$ cat src/rtl/deserializer.sv
// Serial-to-parallel receiver: packs an MSB-first bit stream into DATA_W-bit words,
// pulsing each full word or left-justified partial tail for one cycle.
module deserializer #(
  parameter int DATA_W     = 16,
  parameter int DATA_MOD_W = 4
) (
  input  logic                  clk_i,
  input  logic                  arst_n_i,
  input  logic                  ser_data_i,
  input  logic                  ser_data_val_i,
  output logic [DATA_W-1:0]     deser_data_o,
  output logic [DATA_MOD_W-1:0] deser_data_mod_o,
  output logic                  deser_data_val_o
);

  localparam int CNT_W = DATA_MOD_W + 1;
  localparam logic [CNT_W-1:0] LAST_CNT = CNT_W'(DATA_W - 1);
  localparam logic [CNT_W-1:0] FULL_CNT = CNT_W'(DATA_W);
  localparam logic [CNT_W-1:0] ONE_CNT  = CNT_W'(1);

  logic [CNT_W-1:0]      cnt_q, cnt_d;
  logic [DATA_W-1:0]     shift_q, shift_d;
  logic [DATA_W-1:0]     shifted_in;
  logic [DATA_W-1:0]     flush_word;
  logic [CNT_W-1:0]      flush_amt;
  logic [DATA_W-1:0]     data_d;
  logic [DATA_MOD_W-1:0] mod_d;
  logic                  val_d;

  always_comb begin
    shifted_in = {shift_q[DATA_W-2:0], ser_data_i};
    flush_amt  = FULL_CNT - cnt_q;
    // Partial bits sit right-aligned in the shift register; move them to the top.
    flush_word = shift_q << flush_amt;

    cnt_d   = cnt_q;
    shift_d = shift_q;
    data_d  = deser_data_o;
    mod_d   = deser_data_mod_o;
    val_d   = 1'b0;

    if (ser_data_val_i) begin
      if (cnt_q == LAST_CNT) begin
        data_d  = shifted_in;
        mod_d   = '0;
        val_d   = 1'b1;
        cnt_d   = '0;
        shift_d = '0;
      end else begin
        shift_d = shifted_in;
        cnt_d   = cnt_q + ONE_CNT;
      end
    end else if (cnt_q != '0) begin
      data_d  = flush_word;
      mod_d   = cnt_q[DATA_MOD_W-1:0];
      val_d   = 1'b1;
      cnt_d   = '0;
      shift_d = '0;
    end
  end

  always_ff @(posedge clk_i or negedge arst_n_i) begin
    if (!arst_n_i) begin
      cnt_q            <= '0;
      shift_q          <= '0;
      deser_data_o     <= '0;
      deser_data_mod_o <= '0;
      deser_data_val_o <= 1'b0;
    end else begin
      cnt_q            <= cnt_d;
      shift_q          <= shift_d;
      deser_data_o     <= data_d;
      deser_data_mod_o <= mod_d;
      deser_data_val_o <= val_d;
    end
  end

endmodule

$ cat config.mk
export PLATFORM = asap7
export DESIGN_NAME = deserializer
export DESIGN_NICKNAME = d
export VERILOG_FILES = /design/src/rtl/deserializer.sv
export SDC_FILE = /design/constraint.sdc
export NUM_CORES = 1
export LEC_CHECK = 0
export BUFFER_PORTS_ARGS = -buffer_cell BUFx4_ASAP7_75t_R
export CAP_MARGIN = 30
export CORE_MARGIN = 1
export CORE_UTILIZATION = 40
export CORNER = TC
export DETAILED_ROUTE_END_ITERATION = 10
export HOLD_SLACK_MARGIN = 10.0
export REMOVE_ABC_BUFFERS = 1
export SLEW_MARGIN = 20
export SYNTH_ARGS = -nofsm -noshare
export SYNTH_HDL_FRONTEND = slang
export SYNTH_SLANG_ARGS = --single-unit
$ cat constraint.sdc
# times in ps, capacitances in fF
create_clock -name clk_i -period 320 [get_ports clk_i]
set_input_delay 48 -clock clk_i [delete_from_list [all_inputs] [get_ports clk_i]]
set_output_delay 48 -clock clk_i [all_outputs]
set_load 2 [all_outputs]
==> results.json <==
{
  "cts_tree": "done",
  "wl_per_cell_um": 1.87,
  "wl_um": 820,
  "fin_crit_sh": 0.986,
  "ios": 25,
  "postSynthAreaPerCell_um2": 0.139,
  "clock_latency_ps": 54,
  "ys_seq_area_frac": 0.407,
  "grt_pass1_wl_mm": 1.32,
  "startpoint_type": "register",
  "syn2layout_area_growth_pct": 22.1,
  "portBuffers": 24,
  "cap_violations": 0,
  "instances_no_fill": 439,
  "ir_drop_mv": 3.50,
  "grt_util_all_layers": 0.0728,
  "place_inst": 424,
  "syn_inst": 282,
  "via_per_inst": 6.70,
  "finalMaxSlewViolations": 0,
  "cts-root-buf": "BUFx2",
  "critPathCaptureType": "register",
  "maxSlewHeadroom": 0.679,
  "syn_area_um2": 39.1,
  "max_freq_mhz": 3170,
  "utilization": 0.500,
  "path_class": "reg2reg",
  "finalNetCount": 370,
  "row_count": 36,
  "die_area_um2": 141,
  "routed-wl-m3_um": 417,
  "wl_m2_um": 327,
  "cp.arrival_ps": 355,
  "antenna_left": 0,
  "htreeDepth": 2,
  "worst_pin_slew_ps": 103,
  "core_area_um2": 95.5,
  "start_util": 0.409,
  "rsz0062_at_grt": "true",
  "skew_ps": 5.33,
  "drc_errors": 0,
  "grt_pass1_vias": 2646,
  "die_y_um": 11.9,
  "p_leak_nw": 34.6,
  "wl_m4_um": 56,
  "gp_congestion": 0.574,
  "ys_warn_count": 1,
  "cts.sinks": 42,
  "initialDrtViolationCount": 78,
  "finalSetupViolations": 0,
  "synth-seq-cells": 42,
  "hold_viol_final": 0,
  "grt_overflow": 0,
  "status": "completed",
  "antennaDiodeCount": 0,
  "path_max_fanout": 16,
  "synth_cell_types": 31,
  "clk_pin_slew_worst_paths_ps": 39,
  "dr_total_vias": 2941,
  "layout-drive-gt1-share": 0.414,
  "first_pass_iters": 4,
  "grt_max_degree": 43,
  "finalWorstPathRequiredPeriod_ps": 316,
  "hpwlAfterDp_um": 618,
  "chipWidth_um": 11.9,
  "cp.required_ps": 359,
  "power.density_nw_per_um2": 8880,
  "hp-class": "in2reg",
  "cts_buffers": 5,
  "ctsLongestPathBuffers": 2
}
==> timing repair <==
action,in CTS,in global routing
setup buffers,1,3
resized for setup,1,3
hold endpoints to repair,28,0
endpoints found under the setup margin,4,6
pin swaps,0,7
gates cloned,0,1
hold buffers,2,0
==> synthesized netlist by cell type <==
cell | count | area [µm²]
XOR2x2 | 2 | 0.321
OR3x1 | 25 | 2.19
NOR2x1 | 4 | 0.350
TIEHIx1 | 1 | 0.0437
INVx2 | 1 | 0.0583
INVx1 | 35 | 1.53
DFFASRHQNx1 | 42 | 15.9
OA211x2 | 29 | 3.38
AND4x2 | 1 | 0.117
BUFx2 | 16 | 1.17
AO221x1 | 3 | 0.437
OA22x2 | 1 | 0.146
OR2x2 | 18 | 1.57
AO22x1 | 3 | 0.394
OA31x2 | 2 | 0.437
AO32x1 | 8 | 0.933
OA221x2 | 1 | 0.233
AND4x1 | 1 | 0.102
AOI22x1 | 5 | 0.729
AND3x2 | 1 | 0.102
BUFx6f | 2 | 0.292
NAND2x1 | 7 | 0.612
XNOR2x2 | 4 | 0.642
BUFx3 | 3 | 0.262
OAI21x1 | 5 | 0.583
AND2x2 | 8 | 0.700
OA21x2 | 18 | 1.84
AO21x1 | 15 | 1.31
OAI22x1 | 13 | 1.90
AND3x1 | 4 | 0.350
AOI21x1 | 4 | 0.467
==> through the flow <==
| step | total power, W | worst slack (ps) | hold WS, ps | TNS, ps | cell area (µm²) |
|---|---|---|---|---|---|
| 6_report | 0.000424 | 4.43 | 18.4 | 0 | 47.8 |
| 3_3_place_gp | 0.000330 | 7.01 | 57.2 | 0 | 46.1 |
| 2_1_floorplan | 0.000269 | -75.8 | 26.8 | -887 | 39.2 |
| 3_5_place_dp | 0.000331 | 2.62 | 57.7 | 0 | 46.1 |
| 5_1_grt | 0.000441 | -3.65 | 14.9 | -7.64 | 47.8 |
| 4_1_cts | 0.000423 | 1.23 | 17.2 | 0 | 47.2 |
==> worst max-delay path, cell delays in order (launching register included) <==
cell and delay [ps]:
DFFASRHQNx1 81, BUFx4f 36, OR2x2 28, OA211x2 35, AO21x1 30, BUFx3 22, OAI21x1 17, AO221x1 29
OA21x2 22
==> per-layer routing <==
layer  part of all wire  global-route usage
M7                    0                   0
M6                    0                   0
M5                0.022              0.0165
M4                0.068              0.0127
M3                 0.51               0.151
M2                 0.40               0.174
==> sequential cells by signal (all words and copies together) (netlist names) <==
signal / cells
cnt_q: 5
deser_data_mod_o: 4
deser_data_o: 16
deser_data_val_o: 1
shift_q: 16
==> power breakdown <==
part,internal (W),switching [W],leakage [nW]
sequential,0.000136,0.0000132,6.56
combinational,0.0000931,0.0000899,27.1
clock,0.0000425,0.0000495,0.955
==> logic make-up after synthesis <==
kind of cell / synth area share
AND/OR/NAND/NOR: 0.156
AO/OA/AOI/OAI: 0.327
buffers and inverters: 0.0846
flip-flops: 0.407
XOR/XNOR: 0.0246
other: 0.00112
==> path summary, 6_finish.rpt <==
kind	startpoint	end	slack [ps]	cells after the start
max	cnt_q[1]	deser_data_o[6]	4	8
min	ser_data_i	shift_q[0]	18	2
max reg2reg	cnt_q[1]	deser_data_o[6]	4	8
min reg2reg	deser_data_o[4]	deser_data_o[4]	55	1
max in group asynchronous	arst_n_i	deser_data_o[4]	267	2
min in group asynchronous	arst_n_i	shift_q[14]	21	2
==> final cells by class <==
class | count | area [µm²]
Fill cell | 528 | 47.7
Multi-Input combinational cell | 183 | 20.1
Sequential cell | 42 | 15.9
Timing Repair Buffer | 56 | 5.37
Tap cell | 72 | 2.10
Tie cell | 42 | 1.84
Inverter | 36 | 1.60
Clock buffer | 8 | 0.816
==> placed cells by master, fill, tap and decap left out, types with 2 or more instances in the layout <==
master        n
OA21x2       18
AO32x1        8
OR2x2        18
AOI22x1       5
BUFx4        24
INVx1        34
BUFx3        27
XOR2x2        2
AO22x1        3
NOR2x1        4
INVx2         2
XNOR2x2       4
AND2x2        7
OAI22x1      13
OA211x2      29
OR3x1        25
BUFx2         8
OA31x2        2
AO221x1       3
NAND2x1       6
AOI21x1       4
AND3x1        4
OAI21x1       5
DFFASRHQNx1  42
TIEHIx1      42
BUFx6f        2
AO21x1       15
(Power assumes the default switching activity.)
